==> src/rtl/alu_pkg.sv <==
// Shared encodings for the ALU control decoder and its iterative MUL/DIV unit.
package alu_pkg;

    // alu_op encodings from the main control unit
    localparam logic [1:0] AOP_ADD   = 2'b00;
    localparam logic [1:0] AOP_SUB   = 2'b01;
    localparam logic [1:0] AOP_RTYPE = 2'b10;
    localparam logic [1:0] AOP_ILL   = 2'b11;

    // R-type function field values
    localparam logic [5:0] FN_ADDU  = 6'b100001;
    localparam logic [5:0] FN_SUBU  = 6'b100011;
    localparam logic [5:0] FN_SLL   = 6'b000000;
    localparam logic [5:0] FN_SRL   = 6'b000010;
    localparam logic [5:0] FN_AND   = 6'b100100;
    localparam logic [5:0] FN_OR    = 6'b100101;
    localparam logic [5:0] FN_SLT   = 6'b101010;
    localparam logic [5:0] FN_MULTU = 6'b011001;
    localparam logic [5:0] FN_DIVU  = 6'b011011;
    localparam logic [5:0] FN_MFHI  = 6'b010000;
    localparam logic [5:0] FN_MFLO  = 6'b010010;

    typedef enum logic [3:0] {
        OP_ADD, OP_SUB, OP_SLL, OP_SRL, OP_AND, OP_OR, OP_SLT,
        OP_MULTU, OP_DIVU, OP_MFHI, OP_MFLO, OP_ILL
    } op_e;

    typedef enum logic [1:0] {IDLE, MUL, DIV} state_e;

    // Map alu_op/funct onto a single operation; anything unknown is OP_ILL
    function automatic op_e decode(input logic [1:0] alu_op, input logic [5:0] funct);
        op_e op;
        op = OP_ILL;
        case (alu_op)
            AOP_ADD: op = OP_ADD;
            AOP_SUB: op = OP_SUB;
            AOP_RTYPE: begin
                case (funct)
                    FN_ADDU:  op = OP_ADD;
                    FN_SUBU:  op = OP_SUB;
                    FN_SLL:   op = OP_SLL;
                    FN_SRL:   op = OP_SRL;
                    FN_AND:   op = OP_AND;
                    FN_OR:    op = OP_OR;
                    FN_SLT:   op = OP_SLT;
                    FN_MULTU: op = OP_MULTU;
                    FN_DIVU:  op = OP_DIVU;
                    FN_MFHI:  op = OP_MFHI;
                    FN_MFLO:  op = OP_MFLO;
                    default:  op = OP_ILL;
                endcase
            end
            default: op = OP_ILL;
        endcase
        return op;
    endfunction

endpackage

==> src/rtl/alu_mdu_iter.sv <==
// Shared one-bit-per-cycle MUL/DIV datapath: a 2*WIDTH shift register
// {upper, lower} plus iteration counter. done is high in the cycle whose
// closing edge performs the last iteration; hi_nxt/lo_nxt are that result.
module alu_mdu_iter
    import alu_pkg::*;
#(
    parameter int WIDTH = 32
) (
    input  logic             clk,
    input  logic             rst_n,
    input  logic             start,
    input  logic             op_div,
    input  logic [WIDTH-1:0] a,
    input  logic [WIDTH-1:0] b,
    output logic             done,
    output logic [WIDTH-1:0] hi_nxt,
    output logic [WIDTH-1:0] lo_nxt
);
    localparam int CW = $clog2(WIDTH) + 1;

    logic [2*WIDTH-1:0] acc_q, acc_d, acc_step;
    logic [WIDTH-1:0]   b_q, b_d;
    logic [CW-1:0]      cnt_q, cnt_d;
    logic               busy_q, busy_d, div_q, div_d;
    logic [WIDTH:0]     sum, rem_sh, diff;

    // One iteration. MUL: lower half is the multiplier, add b into the upper
    // half when its LSB is set, then shift right. DIV: lower half holds the
    // dividend shifting out into the remainder and quotient bits shifting in.
    always_comb begin
        sum    = {1'b0, acc_q[2*WIDTH-1:WIDTH]} + {1'b0, b_q};
        rem_sh = {acc_q[2*WIDTH-1:WIDTH], acc_q[WIDTH-1]};
        diff   = rem_sh - {1'b0, b_q};
        if (div_q) begin
            if (!diff[WIDTH]) acc_step = {diff[WIDTH-1:0], acc_q[WIDTH-2:0], 1'b1};
            else              acc_step = {rem_sh[WIDTH-1:0], acc_q[WIDTH-2:0], 1'b0};
        end else begin
            if (acc_q[0]) acc_step = {sum, acc_q[WIDTH-1:1]};
            else          acc_step = {1'b0, acc_q[2*WIDTH-1:1]};
        end
    end

    assign done   = busy_q && (cnt_q == CW'(WIDTH - 1));
    assign hi_nxt = acc_step[2*WIDTH-1:WIDTH];
    assign lo_nxt = acc_step[WIDTH-1:0];

    // Load on start, iterate while busy; counter ends at WIDTH
    always_comb begin
        acc_d  = acc_q;
        b_d    = b_q;
        cnt_d  = cnt_q;
        busy_d = busy_q;
        div_d  = div_q;
        if (start) begin
            acc_d  = {{WIDTH{1'b0}}, a};
            b_d    = b;
            cnt_d  = '0;
            busy_d = 1'b1;
            div_d  = op_div;
        end else if (busy_q) begin
            acc_d = acc_step;
            cnt_d = cnt_q + 1'b1;
            if (done) busy_d = 1'b0;
        end
    end

    // Iteration state registers
    always_ff @(posedge clk or negedge rst_n) begin
        if (!rst_n) begin
            acc_q  <= '0;
            b_q    <= '0;
            cnt_q  <= '0;
            busy_q <= 1'b0;
            div_q  <= 1'b0;
        end else begin
            acc_q  <= acc_d;
            b_q    <= b_d;
            cnt_q  <= cnt_d;
            busy_q <= busy_d;
            div_q  <= div_d;
        end
    end

endmodule

==> src/rtl/alu_ctrl_mdu.sv <==
// ALU control decoder + single-cycle ALU with a registered valid/ready result,
// HI/LO registers and an iterative multu/divu unit that holds off new requests.
// WIDTH must be a power of two, at least 4.
module alu_ctrl_mdu
    import alu_pkg::*;
#(
    parameter int WIDTH = 32,
    parameter int SHW   = $clog2(WIDTH)
) (
    input  logic             clk,
    input  logic             rst_n,
    input  logic             in_valid,
    output logic             in_ready,
    input  logic [1:0]       alu_op,
    input  logic [5:0]       funct,
    input  logic [SHW-1:0]   shamt,
    input  logic [WIDTH-1:0] src_a,
    input  logic [WIDTH-1:0] src_b,
    output logic             out_valid,
    output logic [WIDTH-1:0] result,
    output logic             illegal,
    output logic [WIDTH-1:0] hi,
    output logic [WIDTH-1:0] lo
);
    state_e           state_q, state_d;
    logic [WIDTH-1:0] result_q, result_d, hi_q, hi_d, lo_q, lo_d;
    logic             out_valid_q, out_valid_d, illegal_q, illegal_d;
    logic             accept, mdu_start, mdu_div, mdu_done;
    logic [WIDTH-1:0] mdu_hi, mdu_lo;
    op_e              op;

    assign in_ready = (state_q == IDLE);
    assign accept   = in_valid & in_ready;
    assign op       = decode(alu_op, funct);

    alu_mdu_iter #(.WIDTH(WIDTH)) u_mdu (
        .clk    (clk),
        .rst_n  (rst_n),
        .start  (mdu_start),
        .op_div (mdu_div),
        .a      (src_a),
        .b      (src_b),
        .done   (mdu_done),
        .hi_nxt (mdu_hi),
        .lo_nxt (mdu_lo)
    );

    // Execute accepted ops, launch MUL/DIV, and retire them into HI/LO
    always_comb begin
        state_d     = state_q;
        result_d    = result_q;
        hi_d        = hi_q;
        lo_d        = lo_q;
        out_valid_d = 1'b0;
        illegal_d   = 1'b0;
        mdu_start   = 1'b0;
        mdu_div     = 1'b0;
        if (accept) begin
            out_valid_d = 1'b1;
            case (op)
                OP_ADD:  result_d = src_a + src_b;
                OP_SUB:  result_d = src_a - src_b;
                OP_SLL:  result_d = src_b << shamt;
                OP_SRL:  result_d = src_b >> shamt;
                OP_AND:  result_d = src_a & src_b;
                OP_OR:   result_d = src_a | src_b;
                OP_SLT:  result_d = {{(WIDTH-1){1'b0}}, $signed(src_a) < $signed(src_b)};
                OP_MFHI: result_d = hi_q;
                OP_MFLO: result_d = lo_q;
                OP_MULTU: begin
                    out_valid_d = 1'b0;
                    mdu_start   = 1'b1;
                    state_d     = MUL;
                end
                OP_DIVU: begin
                    out_valid_d = 1'b0;
                    mdu_start   = 1'b1;
                    mdu_div     = 1'b1;
                    state_d     = DIV;
                end
                default: begin
                    result_d  = '0;
                    illegal_d = 1'b1;
                end
            endcase
        end else if (mdu_done) begin
            state_d     = IDLE;
            hi_d        = mdu_hi;
            lo_d        = mdu_lo;
            result_d    = '0;
            out_valid_d = 1'b1;
        end
    end

    // State and output registers
    always_ff @(posedge clk or negedge rst_n) begin
        if (!rst_n) begin
            state_q     <= IDLE;
            result_q    <= '0;
            hi_q        <= '0;
            lo_q        <= '0;
            out_valid_q <= 1'b0;
            illegal_q   <= 1'b0;
        end else begin
            state_q     <= state_d;
            result_q    <= result_d;
            hi_q        <= hi_d;
            lo_q        <= lo_d;
            out_valid_q <= out_valid_d;
            illegal_q   <= illegal_d;
        end
    end

    assign out_valid = out_valid_q;
    assign result    = result_q;
    assign illegal   = illegal_q;
    assign hi        = hi_q;
    assign lo        = lo_q;

endmodule

==> config.mk <==
export PLATFORM = ihp-sg13g2
export DESIGN_NAME = alu_ctrl_mdu
export DESIGN_NICKNAME = d
export VERILOG_FILES = /design/src/rtl/alu_pkg.sv /design/src/rtl/alu_mdu_iter.sv /design/src/rtl/alu_ctrl_mdu.sv
export SDC_FILE = /design/constraint.sdc
export NUM_CORES = 1
export LEC_CHECK = 0
export BUFFER_PORTS_ARGS = -buffer_cell sg13g2_buf_2
export CAP_MARGIN = 20
export CORE_AREA = 18 18 331 240
export CTS_CLUSTER_SIZE = 7
export DETAILED_ROUTE_END_ITERATION = 8
export DIE_AREA = 0 0 349 258
export PLACE_DENSITY = 0.77
export SYNTH_ARGS = -nofsm -noshare
export SYNTH_HDL_FRONTEND = slang
export SYNTH_SLANG_ARGS = --single-unit
==> constraint.sdc <==
create_clock -name clk -period 2.9 [get_ports clk]
set_input_delay 0.87 -clock clk [delete_from_list [all_inputs] [get_ports clk]]
set_output_delay 0.87 -clock clk [all_outputs]
set_load 0.005 [all_outputs]
==> ihp-sg13g2_excerpts/config.mk <==
# Some lines of ihp-sg13g2/config.mk
# A value set with ?= is a default, which the design's own settings replace.
export DONT_USE_CELLS += \
sg13g2_lgcp_1 \
sg13g2_sighold \
sg13g2_slgcp_1 \
sg13g2_dfrbp_2
export MIN_ROUTING_LAYER    ?= Metal2
export MAX_ROUTING_LAYER    ?= Metal5
==> ihp-sg13g2_excerpts/tech.lef <==
# Some lines of ihp-sg13g2/lef/sg13g2_tech.lef
LAYER Metal2
  TYPE ROUTING ;
  DIRECTION VERTICAL ;
  PITCH 0.48 ;
  WIDTH 0.20 ;
END Metal2
LAYER Metal3
  TYPE ROUTING ;
  DIRECTION HORIZONTAL ;
  PITCH 0.42 ;
  WIDTH 0.20 ;
END Metal3
LAYER Metal4
  TYPE ROUTING ;
  DIRECTION VERTICAL ;
  PITCH 0.48 ;
  WIDTH 0.20 ;
END Metal4
LAYER Metal5
  TYPE ROUTING ;
  DIRECTION HORIZONTAL ;
  PITCH 0.42 ;
  WIDTH 0.20 ;
END Metal5
# Some lines of ihp-sg13g2/lef/sg13g2_stdcell.lef
SITE CoreSite
  CLASS CORE ;
  SIZE 0.48 BY 3.78 ;
END CoreSite
==> ihp-sg13g2_excerpts/setRC.tcl <==
# Some lines of ihp-sg13g2/setRC.tcl
# Resistance in kohm and capacitance in pF, per um of wire. Final timing uses extracted values instead.
set_layer_rc -layer Metal2 -resistance 2.53519E-03 -capacitance 1.69121E-04
set_layer_rc -layer Metal3 -resistance 1.54329E-03 -capacitance 1.82832E-04
set_layer_rc -layer Metal4 -resistance 6.31424E-04 -capacitance 1.66454E-04
set_layer_rc -layer Metal5 -resistance 6.84051E-04 -capacitance 8.57431E-05
set_wire_rc -signal -resistance 2.07259E-03 -capacitance 1.73072E-04
set_wire_rc -clock -resistance 2.48603E-03 -capacitance 1.44812E-04
==> ihp-sg13g2_excerpts/cells.lib <==
/* An excerpt, not the whole library; the values are those that the flow read. It holds, for a
   selection of cell families, the type with the most total area after synthesis (run 1). It also
   covers part of the worst setup path after synthesis (run 1). Delay tables are given for some arcs
   of that path. Where several tables fit an arc's edges, the slowest sets its delay; tables that
   set no delay on this path are left out. The other tables are samples, cut to their first index
   points. Everything else is left out. */
/* ihp-sg13g2/lib/sg13g2_stdcell_typ_1p20V_25C.lib */
library (sg13g2_stdcell_typ_1p20V_25C) {
  delay_model : table_lookup;
  capacitive_load_unit (1,pf);
  leakage_power_unit : "1pW";
  time_unit : "1ns";
  voltage_unit : "1V";
  input_threshold_pct_fall : 50;
  input_threshold_pct_rise : 50;
  nom_temperature : 25;
  nom_voltage : 1.2;
  output_threshold_pct_fall : 50;
  output_threshold_pct_rise : 50;
  slew_lower_threshold_pct_fall : 20;
  slew_lower_threshold_pct_rise : 20;
  slew_upper_threshold_pct_fall : 80;
  slew_upper_threshold_pct_rise : 80;
  operating_conditions (sg13g2_stdcell_typ_1p20V_25C) {
    process : 1;
    temperature : 25;
    voltage : 1.2;
  }
  power_lut_template (POWER_7x7ds1) {
    variable_1 : input_transition_time;
    variable_2 : total_output_net_capacitance;
  }
  lu_table_template (TIMING_DELAY_7x7ds1) {
    variable_1 : input_net_transition;
    variable_2 : total_output_net_capacitance;
  }
  power_lut_template (passive_POWER_7x1ds1) {
    variable_1 : input_transition_time;
  }
  cell (sg13g2_a21o_2) {
    area : 14.5152;
    pin (X) {
      direction : "output";
      function : "((A1*A2)+B1)";
      timing () {
        related_pin : "A2";
        timing_sense : positive_unate;
        timing_type : combinational;
        when : "!B1";
        cell_fall (TIMING_DELAY_7x7ds1) {
          index_1 ("0.0186, 0.0966, 0.174, 0.3294, 0.6408, 1.263, 2.5074");
          index_2 ("0.001, 0.0468, 0.078, 0.1296, 0.216, 0.36, 0.6");
          values ( \
            "0.125686, 0.20309, 0.240472, 0.299287, 0.395544, 0.555108, 0.820235", \
            "0.157745, 0.235208, 0.272843, 0.331811, 0.428148, 0.587693, 0.852965", \
            "0.181923, 0.260682, 0.298425, 0.357373, 0.453859, 0.613546, 0.879225", \
            "0.220643, 0.302597, 0.340748, 0.400041, 0.496714, 0.656309, 0.921652", \
            "0.276506, 0.365277, 0.404699, 0.464447, 0.561327, 0.721176, 0.986744", \
            "0.351383, 0.452572, 0.494407, 0.556506, 0.653205, 0.812405, 1.07823", \
            "0.454131, 0.574304, 0.621021, 0.686321, 0.785019, 0.94519, 1.20977" \
          );
        }
      }
    }
    pin (A1) {
      direction : "input";
      capacitance : 0.00289873;
    }
    pin (A2) {
      direction : "input";
      capacitance : 0.00289238;
    }
    pin (B1) {
      direction : "input";
      capacitance : 0.00274853;
    }
  }
  cell (sg13g2_buf_16) {
    area : 45.36;
    pin (X) {
      direction : "output";
      function : "A";
      timing () {
        related_pin : "A";
        timing_sense : positive_unate;
        timing_type : combinational;
        cell_fall (TIMING_DELAY_7x7ds1) {
          index_1 ("0.0186, 0.0966, 0.174, 0.3294, 0.6408, 1.263, 2.5074");
          index_2 ("0.001, 0.3744, 0.624, 1.0368, 1.728, 2.88, 4.8");
          values ( \
            "0.0631229, 0.12956, 0.165312, 0.223308, 0.320019, 0.480939, 0.749005", \
            "0.100157, 0.167888, 0.203552, 0.261638, 0.358405, 0.519348, 0.78702", \
            "0.124746, 0.194519, 0.230303, 0.288416, 0.385101, 0.546034, 0.813954", \
            "0.160312, 0.234926, 0.270804, 0.328902, 0.425571, 0.586231, 0.854067", \
            "0.208986, 0.292811, 0.329244, 0.386726, 0.482565, 0.643289, 0.910704", \
            "0.26891, 0.367907, 0.406347, 0.464199, 0.560185, 0.719694, 0.985989", \
            "0.346639, 0.465055, 0.50836, 0.569306, 0.66554, 0.826143, 1.0922" \
          );
        }
      }
    }
    pin (A) {
      direction : "input";
      capacitance : 0.0170499;
    }
  }
  cell (sg13g2_dfrbpq_1) {
    area : 48.9888;
    cell_leakage_power : 510.516;
    pin (Q) {
      direction : "output";
      function : "IQ";
    }
    pin (CLK) {
      direction : "input";
      capacitance : 0.00276968;
      internal_power () {
        rise_power (passive_POWER_7x1ds1) {
          index_1 ("0.0186, 0.0966");
          values ( \
            "0.0110468, 0.0106605" \
          );
        }
      }
    }
    pin (D) {
      direction : "input";
      capacitance : 0.00141962;
    }
    pin (RESET_B) {
      direction : "input";
      capacitance : 0.00508666;
    }
    ff (IQ,IQN) {
      clear : "RESET_B'";
      clocked_on : "CLK";
      next_state : "D";
    }
  }
  cell (sg13g2_mux2_1) {
    area : 18.144;
    cell_leakage_power : 246.339;
    pin (X) {
      direction : "output";
      function : "(!S*A0)+(S*A1)";
    }
    pin (A0) {
      direction : "input";
      capacitance : 0.00278055;
    }
    pin (A1) {
      direction : "input";
      capacitance : 0.00288461;
    }
    pin (S) {
      direction : "input";
      capacitance : 0.00505031;
    }
  }
  cell (sg13g2_nand2_1) {
    area : 7.2576;
    cell_leakage_power : 81.2456;
    pin (Y) {
      direction : "output";
      function : "!(A*B)";
    }
    pin (A) {
      direction : "input";
      capacitance : 0.00288593;
    }
    pin (B) {
      direction : "input";
      capacitance : 0.00297812;
    }
  }
  cell (sg13g2_nor2_1) {
    area : 7.2576;
    cell_leakage_power : 82.9235;
    pin (Y) {
      direction : "output";
      function : "!(A+B)";
    }
    pin (A) {
      direction : "input";
      capacitance : 0.00304068;
    }
    pin (B) {
      direction : "input";
      capacitance : 0.00291906;
    }
  }
  cell (sg13g2_nor3_1) {
    area : 9.072;
    pin (Y) {
      direction : "output";
      function : "!(A+B+C)";
      timing () {
        related_pin : "A";
        timing_sense : negative_unate;
        timing_type : combinational;
        cell_fall (TIMING_DELAY_7x7ds1) {
          index_1 ("0.0186, 0.0966, 0.174, 0.3294, 0.6408, 1.263, 2.5074");
          index_2 ("0.001, 0.0234, 0.039, 0.0648, 0.108, 0.18, 0.3");
          values ( \
            "0.0278029, 0.0786997, 0.112268, 0.167292, 0.258999, 0.411497, 0.665395", \
            "0.0590057, 0.125673, 0.161481, 0.217407, 0.309087, 0.461483, 0.715203", \
            "0.0774816, 0.161785, 0.203353, 0.263944, 0.358093, 0.510699, 0.764345", \
            "0.102843, 0.216692, 0.26917, 0.342482, 0.448096, 0.60715, 0.861856", \
            "0.136892, 0.296937, 0.368279, 0.46441, 0.595926, 0.780998, 1.05418", \
            "0.17963, 0.408639, 0.510187, 0.642554, 0.821055, 1.05737, 1.38524", \
            "0.229591, 0.550907, 0.699447, 0.892119, 1.14014, 1.46802, 1.89721" \
          );
        }
      }
    }
    pin (A) {
      direction : "input";
      capacitance : 0.00301098;
    }
    pin (B) {
      direction : "input";
      capacitance : 0.00302226;
    }
    pin (C) {
      direction : "input";
      capacitance : 0.00289876;
    }
  }
  cell (sg13g2_o21ai_1) {
    area : 9.072;
    cell_leakage_power : 126.64;
    pin (Y) {
      direction : "output";
      function : "!((A1+A2)*B1)";
      internal_power () {
        related_pin : "B1";
        rise_power (POWER_7x7ds1) {
          index_1 ("0.0186, 0.0966, 0.174");
          index_2 ("0.001, 0.0234, 0.039");
          values ( \
            "0.00172614, 0.00224959, 0.00224182", \
            "0.00156982, 0.00200902, 0.00204874", \
            "0.00172095, 0.00186158, 0.00200056" \
          );
        }
      }
    }
    pin (A1) {
      direction : "input";
      capacitance : 0.00337155;
    }
    pin (A2) {
      direction : "input";
      capacitance : 0.0033406;
    }
    pin (B1) {
      direction : "input";
      capacitance : 0.00320963;
    }
  }
}
# [Word level (Yosys, flattened, before mapping)]
# Cells that the tools add are included.
[totals] register_bits=204 in_bits=80 output_inout_bits=99 elab_cells=87
[op_classes] addsub=5 order_cmp=1 n_eq_ne=25 n_shift=2 muxes=27 n_bitwise=4 reduce_logical=12
[op_table] op="64-bit 2-to-1 mux" count=5
[op_table] op="32-bit one-hot mux with 10 select lines" count=1
[op_table] op="32-bit 2-to-1 mux" count=2
[op_table] op="4-bit one-hot mux with 11 select lines" count=1
[op_table] op="32-bit by 32-bit adder with 33-bit output" count=1
[op_table] op="33-bit by 32-bit subtractor with 33-bit output" count=1
[op_table] op="32-bit adder" count=1
[op_table] op="32-bit AND" count=1
[op_table] op="32-bit less-than comparator" count=1
[op_table] op="32-bit bitwise OR" count=1
[op_table] op="32-bit by 5-bit << shifter with 32-bit output" count=1
[op_table] op="32-bit by 5-bit right shift with 32-bit output" count=1
[op_table] op="32-bit subtractor" count=1
[op_table] op="6-bit by 5-bit == test with 1-bit output (second input constant)" count=5
[op_table] op="6-bit == test (second input constant)" count=5
[op_table] op="4-bit by 3-bit == test with 1-bit output (second input constant)" count=4
[op_table] op="4-bit == test (second input constant)" count=3
[op_table] op="1-bit 2-to-1 mux" count=12
[op_table] op="6-bit 2-to-1 mux" count=2
[op_table] op="4-bit one-hot mux with 3 select lines" count=1
[op_table] op="11-bit OR reduction" count=1
[op_table] op="4-bit by 2-bit == test with 1-bit output (second input constant)" count=2
[op_table] op="6-bit by 1-bit adder with 6-bit output (second input constant)" count=1
[op_table] op="6-bit by 2-bit == test with 1-bit output (second input constant)" count=1
[op_table] op="16 further kinds" count=21

# [Depth between registers and ports, before layout]
# Gate-level depths: netlist (run 1).
[depth] ltp_word=8 ltp_mapped=23 mapped_depth_nobuf=15

# [Hierarchy]
# Synthesis (run 1) repeated with hierarchy kept, for this count alone.
[hier_totals] hier_cells=3027 area_unflattened_um2=39001.0
[modules_own_cells] mod="alu_ctrl_mdu" n_inst=1 cells_each=1720 area_each_um2=21891.5 seq_area_each_um2=4898.9
[modules_own_cells] mod="alu_mdu_iter" n_inst=1 cells_each=1307 area_each_um2=17109.5 seq_area_each_um2=5094.8

# [Worst setup path before layout (run 1)]
# OpenSTA, ideal clock, no wires.
[synth_path] path_type="input port to flip-flop" from="input port src_b[0]" to="register result_q[17] (netlist: result[17])" setup_time_ps=138 arrival_ps=2898 t_required_ps=2762 slack_ps=-136 path_stages=18 n_path_buf=3 cell_sequence="buf_16 a21o_2 a221oi_1 o21ai_1 a21oi_2 and2_2 o21ai_1 buf_4 a221oi_1 nor3_1 nor3_2 a21oi_2 o21ai_1 buf_4 nand2_2 a21oi_1 mux2_1 a221oi_1"
[synth_via] elab_chain_len=3 elab_cells_between_ends=6 classes_between="add/sub (2); shift (2); mux (2)"
[synth_lines] element="start, declared" line_no="alu_ctrl_mdu.sv:18" text="input logic [WIDTH-1:0] src_b,"
[synth_lines] element="32-bit adder, or another cell as far along" line_no="alu_ctrl_mdu.sv:61" text="OP_ADD: result_d = src_a + src_b;"
[synth_lines] element="32-bit one-hot mux with 10 select lines (*)" line_no="alu_ctrl_mdu.sv:60" text="case (op)"
[synth_lines] element="32-bit 2-to-1 mux (*)" line_no="alu_ctrl_mdu.sv:58" text="if (accept) begin"
[synth_lines] element="end signal, assigned" line_no="alu_ctrl_mdu.sv:106" text="result_q <= result_d;"
[synth_lines] element="end, declared" line_no="alu_ctrl_mdu.sv:26" text="logic [WIDTH-1:0] result_q, result_d, hi_q, hi_d, lo_q, lo_d;"
# Every way passes the cells marked *; elsewhere a longest branch is shown, timed or not.
# A chain may end at the register's enable or synchronous reset.

# [Final worst setup path (run 1)]
# Ends and elaborated chain as after synthesis.

# [The excerpt's cells in the synthesized netlist (run 1)]
[synth_cells_by_type] cell_type="dfrbpq_1" count=204 area_um2=9993.7
[synth_cells_by_type] cell_type="o21ai_1" count=346 area_um2=3138.9
[synth_cells_by_type] cell_type="mux2_1" count=150 area_um2=2721.6
[synth_cells_by_type] cell_type="nand2_1" count=358 area_um2=2598.2
[synth_cells_by_type] cell_type="nor2_1" count=355 area_um2=2576.4
[synth_cells_by_type] cell_type="nor3_1" count=63 area_um2=571.5
[synth_cells_by_type] cell_type="buf_16" count=5 area_um2=226.8
[synth_cells_by_type] cell_type="a21o_2" count=1 area_um2=14.5
[synth_cells_by_type] cell_type="other types (33)" count=1630 area_um2=16776.3
[synth_cells_by_type] cell_type="all cells" count=3112 area_um2=38618.1

# [Worst setup path after synthesis (run 1), arc by arc]
# OpenSTA, ideal clock, no wires.
[synth_path_start] path_type="input port to flip-flop" input_arrival_ns=0.8700
[synth_path_arcs] cell_type="buf_16" arc="A->X" edges="fall->fall" input_transition_ns=0.0000 fanout=10 load_cap_pF=0.0284 cell_delay_ns=0.0591 out_arrival_ns=0.9291
[synth_path_arcs] cell_type="a21o_2" arc="A2->X" edges="fall->fall" input_transition_ns=0.0207 fanout=2 load_cap_pF=0.0059 cell_delay_ns=0.1349 out_arrival_ns=1.0640
[synth_path_arcs] cell_type="a221oi_1" arc="B1->Y" edges="fall->rise" input_transition_ns=0.0351 fanout=3 load_cap_pF=0.0095 cell_delay_ns=0.1775 out_arrival_ns=1.2415
[synth_path_arcs] cell_type="o21ai_1" arc="A2->Y" edges="rise->fall" input_transition_ns=0.1865 fanout=2 load_cap_pF=0.0089 cell_delay_ns=0.1205 out_arrival_ns=1.3620
[synth_path_arcs] cell_type="a21oi_2" arc="A2->Y" edges="fall->rise" input_transition_ns=0.0809 fanout=3 load_cap_pF=0.0114 cell_delay_ns=0.1045 out_arrival_ns=1.4665
[synth_path_arcs] cell_type="and2_2" arc="B->X" edges="rise->rise" input_transition_ns=0.0779 fanout=2 load_cap_pF=0.0065 cell_delay_ns=0.1214 out_arrival_ns=1.5878
[synth_path_arcs] cell_type="o21ai_1" arc="A2->Y" edges="rise->fall" input_transition_ns=0.0339 fanout=1 load_cap_pF=0.0036 cell_delay_ns=0.0549 out_arrival_ns=1.6427
[synth_path_arcs] cell_type="buf_4" arc="A->X" edges="fall->fall" input_transition_ns=0.0495 fanout=6 load_cap_pF=0.0175 cell_delay_ns=0.0888 out_arrival_ns=1.7315
[synth_path_arcs] cell_type="a221oi_1" arc="A2->Y" edges="fall->rise" input_transition_ns=0.0294 fanout=3 load_cap_pF=0.0089 cell_delay_ns=0.1934 out_arrival_ns=1.9249
[synth_path_arcs] cell_type="nor3_1" arc="A->Y" edges="rise->fall" input_transition_ns=0.1798 fanout=1 load_cap_pF=0.0058 cell_delay_ns=0.0966 out_arrival_ns=2.0214
[synth_path_arcs] cell_type="nor3_2" arc="B->Y" edges="fall->rise" input_transition_ns=0.0636 fanout=6 load_cap_pF=0.0223 cell_delay_ns=0.1751 out_arrival_ns=2.1965
[synth_path_arcs] cell_type="a21oi_2" arc="A2->Y" edges="rise->fall" input_transition_ns=0.1766 fanout=3 load_cap_pF=0.0093 cell_delay_ns=0.1090 out_arrival_ns=2.3055
[synth_path_arcs] cell_type="o21ai_1" arc="A1->Y" edges="fall->rise" input_transition_ns=0.0642 fanout=1 load_cap_pF=0.0039 cell_delay_ns=0.1038 out_arrival_ns=2.4094
[synth_path_arcs] cell_type="buf_4" arc="A->X" edges="rise->rise" input_transition_ns=0.0788 fanout=4 load_cap_pF=0.0150 cell_delay_ns=0.1146 out_arrival_ns=2.5239
[synth_path_arcs] cell_type="nand2_2" arc="A->Y" edges="rise->fall" input_transition_ns=0.0347 fanout=2 load_cap_pF=0.0086 cell_delay_ns=0.0495 out_arrival_ns=2.5734
[synth_path_arcs] cell_type="a21oi_1" arc="A2->Y" edges="fall->rise" input_transition_ns=0.0432 fanout=1 load_cap_pF=0.0051 cell_delay_ns=0.0882 out_arrival_ns=2.6616
[synth_path_arcs] cell_type="mux2_1" arc="S->X" edges="rise->fall" input_transition_ns=0.0728 fanout=1 load_cap_pF=0.0028 cell_delay_ns=0.1670 out_arrival_ns=2.8286
[synth_path_arcs] cell_type="a221oi_1" arc="C1->Y" edges="fall->rise" input_transition_ns=0.0347 fanout=1 load_cap_pF=0.0014 cell_delay_ns=0.0698 out_arrival_ns=2.8984
[synth_capture] arrival_ns=2.8984 t_required_ns=2.7621 slack_ns=-0.1363

==> impl_metrics.py, run 1 <==
metrics = {
    "clocking": {
        "cts.sinks": 204,
        "cts_tree": "done",
        "cts_root_buffer": "buf_16",
        "clk_path_buf_depth": 3,
        "cts_buffers": 39,
        "cts.hold.buffers_added": 0,
        "htree_levels": 3,
        "clk_pin_slew_ns": 0.03,
        "clk_latency_ns": 0.27,
    },
    "cells_and_area": {
        "area_growth_pct": 15.2,
        "fin_nets": 3713,
        "layout-drive-gt1-share_pct": 11.1,
        "final_area_sq_mm": 0.0445,
        "stdcell_count": 3635,
        "diodes": 0,
    },
    "yosys": {
        "ys.flop_type": "dfrbpq_1",
        "ys_seq_area_share_pct": 25.9,
        "synth_seq_cells": 204,
        "syn-num-nets": 3192,
        "yosysWarnings": 1,
        "ys_types": 41,
        "syn_avg_cell_area_sq_um": 12.4,
        "synthesis.area_sq_mm": 0.0386,
        "syn_inst": 3112,
    },
    "run_status": {
        "outcome": "finished, violations left",
        "violations": "setup timing",
    },
    "placement": {
        "gp_congestion": 0.689,
        "dpl-instance-area_sq_mm": 0.0419,
        "port_buffers": 178,
        "placed_cells": 3545,
        "dp_hpwl_mm": 96.7,
    },
    "sta": {
        "rsz0062_at_grt": "yes",
        "fin_ws_ns": -0.132,
        "fmaxAchievable_mhz": 330,
        "fin_crit_sh_pct": 105,
        "final_hold_viol_count": 0,
        "relSlewSlack_pct": 84.3,
        "setup_viol": 11,
        "skew_ns": 0.0130,
        "hold_slack_ns": 0.289,
        "worst_pin_slew_ns": 0.393,
        "drv_fanout": 0,
        "fin_setup_tns_ns": -0.591,
        "drv_slew": 0,
        "layout_min_cycle_time_ns": 3.03,
    },
    "drt": {
        "wl_metal4_mm": 13.3,
        "drtIter0Drc": 2701,
        "vias_per_cell": 7.05,
        "drcViolationCount": 0,
        "ant_nets": 0,
        "vias": 25600,
        "wl_metal3_mm": 54.7,
        "post_drt_wl_per_cell_um": 32.5,
        "first_pass_iters": 5,
        "drt-total-wl_mm": 118,
        "wl_metal2_mm": 47.8,
    },
    "critical_path": {
        "cp_max_fo": 4,
        "cp-start-kind": "primary input",
        "cpPeakStageDelay_ns": 0.31,
        "path_class": "in2reg",
        "critPathBufInv": 2,
        "worstPathArrival_ns": 3.15,
        "crit_path_end_kind": "register",
        "crit_required_ns": 3.01,
        "crit_chain": "buf_2 > a21o_2 > a221oi_1 > o21ai_1 > a21oi_2 > and2_2 > o21ai_1 > a221oi_1 > nor3_2 > nor3_2 > a21oi_2 > o21ai_1 > buf_2 > nand2_2 > a21oi_2 > mux2_1 > a221oi_1",
        "cp_top_family": "compound AO/OA/AOI/OAI gates",
        "slowest_stage": "a221oi_1",
    },
    "floorplanning": {
        "die-width_um": 349,
        "coreArea_sq_mm": 0.0685,
        "initial_core_util_pct": 56.4,
        "dieArea_sq_mm": 0.0900,
        "die_y_um": 258,
        "row_count": 58,
        "ios": 179,
        "n_tap_cell": 0,
    },
    "pwr": {
        "total_power_mw": 19.8,
        "powerDensity_mw_per_mm2": 446,
        "ir_drop_mv": 25.4,
        "power.leakage_nw": 1780,
    },
    "global_routing": {
        "overflow": 0,
        "grt_pass1_vias": 24100,
        "grt.total_usage_pct": 16.3,
        "grt_max_degree": 9,
        "antenna_found_initial": 0,
        "grt_pass1_wl_mm": 172,
    },
    "worst_hold_path": {
        "worstHoldPathType": "reg2reg",
    },
    "job": {
        "cap_violations": 0,
    },
}
## stage by stage
stage          util, %  setup slack, ns
2_1_floorplan        -          -0.0948
4_1_cts           64.0         -0.00153
5_1_grt           65.0           -0.194
6_report          65.0           -0.132
3_5_place_dp      61.2           -0.320
3_3_place_gp      61.1           -0.278
## registers in the layout, indices dropped and copies added, names as in the netlist
name          cells
hi               32
illegal           1
lo               32
out_valid         1
result           32
state_q           2
u_mdu.acc_q      64
u_mdu.b_q        32
u_mdu.busy_q      1
u_mdu.cnt_q       6
u_mdu.div_q       1
## path summary, 6_finish.rpt
check / startpoint / end / slack, ns / cells past startpoint
hold / removal: result[3] / result[3] / 0.29 / 2
hold reg to reg: result[3] / result[3] / 0.29 / 2
setup reg to reg: u_mdu.b_q[0] / hi[31] / 0.10 / 21
min in group asynchronous: rst_n / result[7] / 0.95 / 1
setup / recovery: src_b[0] / result[17] / -0.13 / 17
max in group asynchronous: rst_n / u_mdu.acc_q[61] / 1.24 / 4
## worst reg2reg max path: stages, from the launching register on
cell,delay [ns]
dfrbpq_2,0.21
nand2_2,0.06
o21ai_1,0.11
buf_2,0.13
a221oi_1,0.10
o21ai_1,0.19
nand4_1,0.21
buf_2,0.14
a22oi_1,0.16
buf_1,0.12
nor3_2,0.05
o21ai_1,0.13
nand3b_1,0.12
buf_2,0.12
a21oi_2,0.09
o21ai_1,0.12
buf_1,0.09
o21ai_1,0.08
buf_2,0.14
a21oi_1,0.09
o21ai_1,0.13
mux2_1,0.12
## where the power goes
part / internal, mW / switching [mW] / total [mW]
Sequential: 5.70 / 1.15 / 6.85
Combinational: 4.16 / 5.69 / 9.86
Clock: 2.11 / 1.02 / 3.13
## routing by layer
layer,share of wire (%),global-route usage [%]
Metal2,40,35.5
Metal3,46,27.7
Metal4,11,1.98
Metal5,2.0,0.943
## logic make-up (layout without fill, tap and decap cells)
family	after synthesis	after routing	synth area share, %
AND/OR/NAND/NOR	1271	1271	27.8
AO/OA/AOI/OAI	839	839	22.0
buffers and inverters	472	995	10.5
flip-flops	204	204	25.9
XOR/XNOR	172	172	6.46
multiplexers	154	154	7.40
## cell type report
| type | count | area [sq um] |
|---|---|---|
| clock buffers | 42 | 1910 |
| clock inverters | 1 | 5.44 |
| fillers | 3591 | 24000 |
| inverters | 104 | 575 |
| multi-input cells | 2436 | 24800 |
| flip-flops and latches | 204 | 10000 |
| repair buffers | 848 | 7230 |
## layout by cell type (no fill, tap or decap), types with 12 or more instances in the layout
cell / n
buf_1: 547
nand2_1: 358
nor2_1: 353
o21ai_1: 346
buf_2: 266
a21oi_1: 245
dfrbpq_1: 194
mux2_1: 150
xnor2_1: 108
nand3_1: 101
inv_1: 100
a22oi_1: 86
a221oi_1: 85
and2_1: 80
nand2b_1: 70
xor2_1: 64
a21o_1: 63
nor2b_1: 62
nor3_1: 57
buf_16: 45
or2_1: 41
nand4_1: 34
buf_8: 27
and4_1: 25
nand3b_1: 16
and3_1: 14
or3_1: 12
nor4_2: 12
a21oi_2: 12
## synthesized netlist by cell type, drive strengths merged, types with 16 or more instances
library cell / count / share of area [%]
a21o: 65 / 2.1
a21oi: 257 / 6.1
a221oi: 85 / 3.2
a22oi: 86 / 2.4
and2: 81 / 1.9
and4: 25 / 0.94
buf: 368 / 9.0
dfrbpq: 204 / 26
inv: 104 / 1.5
mux2: 151 / 7.1
nand2: 360 / 6.8
nand2b: 71 / 1.7
nand3: 101 / 2.4
nand3b: 16 / 0.53
nand4: 34 / 0.96
nor2: 357 / 6.7
nor2b: 65 / 1.5
nor3: 66 / 1.6
nor4: 22 / 0.70
o21ai: 346 / 8.1
or2: 41 / 0.96
xnor2: 108 / 4.1
xor2: 64 / 2.4
## timing repair
action,CTS,global route
setup buffers,3,45
pin swaps,4,89
cloned,0,0
setup endpoints to repair,2,73
resized for setup,2,59
Note: power is estimated with default switching activity, not from simulation.
==> inputs of run 2 (changes only) <==
--- a/config.mk
+++ b/config.mk
@@ -11,7 +11,7 @@
 export CTS_CLUSTER_SIZE = 7
 export DETAILED_ROUTE_END_ITERATION = 8
 export DIE_AREA = 0 0 349 258
-export PLACE_DENSITY = 0.77
+export PLACE_DENSITY = 0.91
 export SYNTH_ARGS = -nofsm -noshare
 export SYNTH_HDL_FRONTEND = slang
 export SYNTH_SLANG_ARGS = --single-unit
==> impl_metrics.py, run 2 (synthesis results as in run 1) <==
metrics = {
    "drt": {
        "first_pass_iters": 5,
        "wl_metal3_mm": 54.2,
        "post_drt_wl_per_cell_um": 32.9,
        "drcViolationCount": 0,
        "vias": 26100,
        "ant_nets": 0,
        "vias_per_cell": 7.26,
        "drt-total-wl_mm": 118,
        "drtIter0Drc": 3342,
        "wl_metal2_mm": 46.0,
        "wl_metal4_mm": 14.1,
    },
    "critical_path": {
        "rrSetupSlack_ns": 0.06,
        "slowest_stage": "a221oi_1",
        "cp_common_cell": "nor3_2",
        "cp_top_family": "compound AO/OA/AOI/OAI gates",
        "crit_path_end_kind": "register",
        "cpPeakStageDelay_ns": 0.22,
        "crit_chain": "buf_16 > a21o_2 > a221oi_1 > buf_2 > nor3_2 > a21oi_2 > and2_2 > o21ai_1 > a221oi_1 > buf_2 > nor3_2 > nor3_2 > a21oi_2 > o21ai_1 > buf_1 > nand4_1 > nand3_1 > xnor2_1 > a21o_1",
        "crit_required_ns": 3.05,
        "worstPathArrival_ns": 3.11,
        "critPathBufInv": 4,
        "path_class": "in2reg",
        "cp-start-kind": "primary input",
        "cp_max_fo": 4,
    },
    "sta": {
        "fin_crit_sh_pct": 102,
        "layout_min_cycle_time_ns": 2.97,
        "fmaxAchievable_mhz": 337,
        "drv_fanout": 0,
        "setup_viol": 5,
        "relSlewSlack_pct": 82.4,
        "final_hold_viol_count": 0,
        "worst_pin_slew_ns": 0.441,
        "fin_setup_tns_ns": -0.229,
        "skew_ns": 0.00741,
        "rsz0062_at_grt": "yes",
        "drv_slew": 0,
        "fin_ws_ns": -0.0665,
        "hold_slack_ns": 0.296,
    },
    "placement": {
        "port_buffers": 178,
        "dp_hpwl_mm": 93.6,
        "gp_congestion": 0.703,
        "placed_cells": 3509,
        "pre_cts_ws_ns": -0.410,
    },
    "cells_and_area": {
        "fin_nets": 3673,
        "area_growth_pct": 14.3,
        "layout_common_cells": "buf_1 (528), nand2_1 (357), nor2_1 (355), o21ai_1 (346), a21oi_1 (246)",
        "stdcell_count": 3595,
        "final_common_cell": "buf_1",
        "diodes": 0,
        "regMostFlops": "u_mdu.acc_q",
        "layout-drive-gt1-share_pct": 10.5,
        "largest_reg_flops": 64,
    },
    "global_routing": {
        "grt_max_degree": 9,
        "overflow": 0,
        "grt_pass1_vias": 24100,
        "grt_pass1_wl_mm": 171,
        "antenna_found_initial": 0,
        "grt.total_usage_pct": 16.3,
    },
    "clocking": {
        "cts_buffers": 39,
        "clk_path_buf_depth": 3,
        "cts_tree": "done",
        "cts.sinks": 204,
        "htree_levels": 3,
        "cts_root_buffer": "buf_16",
        "clk_latency_ns": 0.27,
        "clk_pin_slew_ns": 0.02,
    },
    "floorplanning": {
        "n_tap_cell": 0,
        "dieArea_sq_mm": 0.0900,
        "row_count": 58,
        "die_y_um": 258,
        "die-width_um": 349,
        "ios": 179,
        "initial_core_util_pct": 56.4,
        "coreArea_sq_mm": 0.0685,
    },
    "pwr": {
        "clock_power_share_pct": 15.7,
        "power.leakage_nw": 1860,
        "combPwrFrac_pct": 49.7,
        "p_int_mw": 11.9,
        "powerDensity_mw_per_mm2": 448,
        "pwr-share-seq_pct": 34.6,
        "ir_drop_mv": 11.3,
        "p_sw_mw": 7.91,
        "swShare_pct": 40.0,
    },
    "job": {
        "cap_violations": 0,
    },
    "run_status": {
        "violations": "setup timing",
        "outcome": "finished, violations left",
    },
    "worst_hold_path": {
        "worstHoldPathType": "reg2reg",
    },
}
run 2: cell types whose count changed in the layout (fill, tap and decap cells not counted), moves of 6 or more:
| cell | delta |
|---|---|
| buf_1 | -19 |
| buf_2 | -34 |
| buf_4 | +17 |
| dfrbpq_1 | +6 |
| dfrbpq_2 | -6 |
run 2: power groups by stage:
stage / sequential (mW) / clock [mW] / combinational [mW]
final: 6.84 / 3.11 / 9.82
after global routing: 6.94 / 3.19 / 10.6
after CTS: 6.79 / 3.08 / 9.29
after detailed placement: 6.79 / 0 / 9.12
after global placement: 6.76 / 0 / 8.78
after floorplan: 6.05 / 0 / 7.09
run 2: repair_timing:
action	CTS	global route
hold endpoints to repair	0	0
hold buffers	0	0
setup buffers	4	39
setup endpoints to repair	7	73
pin swaps	4	63
cloned	0	0
resized for setup	3	52
run 2: final timing paths:
path                       cells past startpoint         end             from
min in group asynchronous                      1   result[5]            rst_n
max reg2reg                                   18       hi[4]  u_mdu.acc_q[51]
min                                            2   result[6]        result[6]
max in group asynchronous                      4      hi[15]            rst_n
max                                           19  result[18]         src_a[0]
min reg2reg                                    2   result[6]        result[6]
run 2: per-layer routing:
| metal | GRT usage (%) | vias to the layer above | part of all wire, % |
|---|---|---|---|
| Metal2 | 35.5 | 11800 | 39 |
| Metal3 | 27.9 | 2288 | 46 |
| Metal5 | 1.23 | - | 3.3 |
| Metal1 | - | 11800 | - |
| Metal4 | 1.15 | 270 | 12 |
run 2: final cells by class:
class,count,area [sq um]
multi-input cells,2436,24700
fillers,3291,24400
clock inverters,1,5.44
flip-flops and latches,204,10000
clock buffers,42,1910
inverters,104,577
repair buffers,808,6930
run 2: tightest hold or removal path, cell delays in order, from the launching register on:
cell and delay [ns]:
dfrbpq_1 0.18, nand3_1 0.04, o21ai_1 0.04
run 2: through the flow:
stage	power, mW	util [%]	instance area, sq um
floorplan	13.1	-	38700
global placement	15.5	60.6	41500
detailed placement	15.9	60.6	41500
CTS	19.2	63.5	43500
global route	20.7	64.4	44200
finish	19.8	64.4	44200
==> inputs of run 3 (changes only) <==
--- a/config.mk
+++ b/config.mk
@@ -11,7 +11,7 @@
 export CTS_CLUSTER_SIZE = 7
 export DETAILED_ROUTE_END_ITERATION = 8
 export DIE_AREA = 0 0 349 258
-export PLACE_DENSITY = 0.91
+export PLACE_DENSITY = 0.79
 export SYNTH_ARGS = -nofsm -noshare
 export SYNTH_HDL_FRONTEND = slang
 export SYNTH_SLANG_ARGS = --single-unit
==> impl_metrics.py, run 3 (synthesis results as in run 1) <==
metrics = {
    "pwr": {
        "ir_drop_mv": 21.9,
        "power.leakage_nw": 1800,
        "clock_power_share_pct": 15.8,
        "combPwrFrac_pct": 49.7,
        "pwr-share-seq_pct": 34.5,
        "total_power_mw": 19.8,
        "swShare_pct": 39.6,
        "p_int_mw": 11.9,
        "p_sw_mw": 7.84,
        "powerDensity_mw_per_mm2": 445,
    },
    "clocking": {
        "cts.sinks": 204,
        "cts_buffers": 39,
        "clk_pin_slew_ns": 0.03,
        "clk_path_buf_depth": 3,
        "cts_root_buffer": "buf_16",
        "htree_levels": 3,
        "clk_latency_ns": 0.26,
        "cts_tree": "done",
    },
    "cells_and_area": {
        "layout_common_cells": "buf_1 (523), nand2_1 (357), nor2_1 (350), o21ai_1 (346), buf_2 (263)",
        "fin_nets": 3693,
        "regMostFlops": "u_mdu.acc_q",
        "fillCellCount": 3553,
        "area_growth_pct": 15.0,
        "diodes": 0,
        "stdcell_count": 3615,
        "final_area_sq_mm": 0.0444,
        "final_common_cell": "buf_1",
        "largest_reg_flops": 64,
        "layout-drive-gt1-share_pct": 11.3,
    },
    "floorplanning": {
        "die_y_um": 258,
        "row_count": 58,
        "die-width_um": 349,
        "n_tap_cell": 0,
        "coreArea_sq_mm": 0.0685,
        "initial_core_util_pct": 56.4,
        "dieArea_sq_mm": 0.0900,
        "ios": 179,
    },
    "worst_hold_path": {
        "worstHoldPathType": "reg2reg",
    },
    "job": {
        "cap_violations": 0,
    },
    "sta": {
        "fin_ws_ns": -0.199,
        "fmaxAchievable_mhz": 323,
        "drv_slew": 0,
        "final_hold_viol_count": 0,
        "drv_fanout": 0,
        "layout_min_cycle_time_ns": 3.10,
        "fin_crit_sh_pct": 107,
        "relSlewSlack_pct": 85.4,
        "rsz0062_at_grt": "yes",
        "worst_pin_slew_ns": 0.365,
        "setup_viol": 12,
        "skew_ns": 0.00986,
    },
    "critical_path": {
        "rr_startpoint": "u_mdu.acc_q[43]",
        "path_class": "in2reg",
        "cp_max_fo": 3,
        "crit_required_ns": 3.02,
        "worstPathArrival_ns": 3.22,
        "rrSetupSlack_ns": 0.12,
        "crit_path_end_kind": "register",
        "reg2reg_to": "hi[28]",
        "reg2reg_depth": 18,
        "cp-start-kind": "primary input",
        "crit_start": "src_b[10]",
        "critPathCapture": "result[31]",
    },
    "placement": {
        "pre_cts_ws_ns": -0.465,
        "port_buffers": 178,
        "gp_congestion": 0.679,
        "placed_cells": 3524,
        "dp_hpwl_mm": 96.3,
        "dpl-instance-area_sq_mm": 0.0418,
    },
    "run_status": {
        "outcome": "finished, violations left",
        "violations": "setup timing",
    },
    "drt": {
        "drt-total-wl_mm": 118,
        "vias_per_cell": 7.14,
        "drcViolationCount": 0,
        "first_pass_iters": 5,
        "wl_metal2_mm": 48.1,
        "wl_metal4_mm": 12.7,
        "vias": 25800,
        "wl_metal3_mm": 54.9,
        "ant_nets": 0,
        "drtIter0Drc": 2680,
        "post_drt_wl_per_cell_um": 32.6,
    },
    "global_routing": {
        "grt.total_usage_pct": 16.3,
        "antenna_found_initial": 0,
        "grt_max_degree": 9,
        "grt_pass1_wl_mm": 171,
        "grt_pass1_vias": 23800,
        "overflow": 0,
    },
}
==> run 3: final cells by class <==
class | instances | area [sq um] | share of cell area, %
clock inverter | 1 | 5.44 | 0.0123
multi-input combinational | 2436 | 24800 | 55.8
clock buffer | 42 | 1910 | 4.29
sequential | 204 | 10000 | 22.5
timing repair buffer | 828 | 7130 | 16.1
inverter | 104 | 575 | 1.29
==> run 3: worst min-delay path by stage <==
stage,cells past startpoint,from,end
after global placement,2,result[3],result[3]
after CTS,2,result[2],result[2]
after detailed placement,2,result[2],result[2]
final,2,result[2],result[2]
after global routing,2,result[22],result[22]
after floorplan,2,result[1],result[1]
==> run 3: timing repair <==
action,CTS,global route
setup buffers,11,39
setup endpoints to repair,16,73
hold buffers,0,0
pin swaps,9,77
cloned,0,0
resized for setup,7,53
==> run 3: worst max-delay path, stage by stage <==
cell and delay, ns:
buf_8 0.05, nor2b_2 0.12, o21ai_1 0.08, a22oi_1 0.20, nor4_2 0.09, buf_2 0.12
buf_1 0.08, buf_1 0.06, buf_1 0.06, buf_1 0.07, nor2_2 0.06, nand2_1 0.06
o21ai_1 0.18, buf_1 0.12, and3_1 0.14, a21oi_1 0.05, nor4_1 0.17, or3_1 0.17
a221oi_1 0.07, or4_1 0.23, and4_1 0.08, a22oi_1 0.08
==> run 3: power by group through the flow <==
stage / Clock, mW / Combinational [mW] / Sequential, mW
after floorplan: 0 / 7.09 / 6.05
after global placement: 0 / 8.85 / 6.77
after detailed placement: 0 / 9.23 / 6.82
after CTS: 3.10 / 9.33 / 6.81
after global routing: 3.22 / 10.7 / 6.95
final: 3.12 / 9.84 / 6.83
==> run 3: metal layers <==
layer   global-route usage [%]  vias up  share of wire [%]
Metal5                   0.558        -                1.8
Metal4                    1.63      183                 11
Metal3                    28.0     1978                 47
Metal2                    35.8    11800                 41
Metal1                       -    11800                  -
==> run 3: metrics by stage <==
step                      util, %  TNS [ns]  hold slack [ns]
after floorplan                 -    -0.186            0.274
after global placement       61.0     -3.42            0.276
after detailed placement     61.0     -6.02            0.281
after CTS                    64.0         0            0.288
after global routing         64.9     -2.19            0.303
final                        64.9     -1.21            0.284
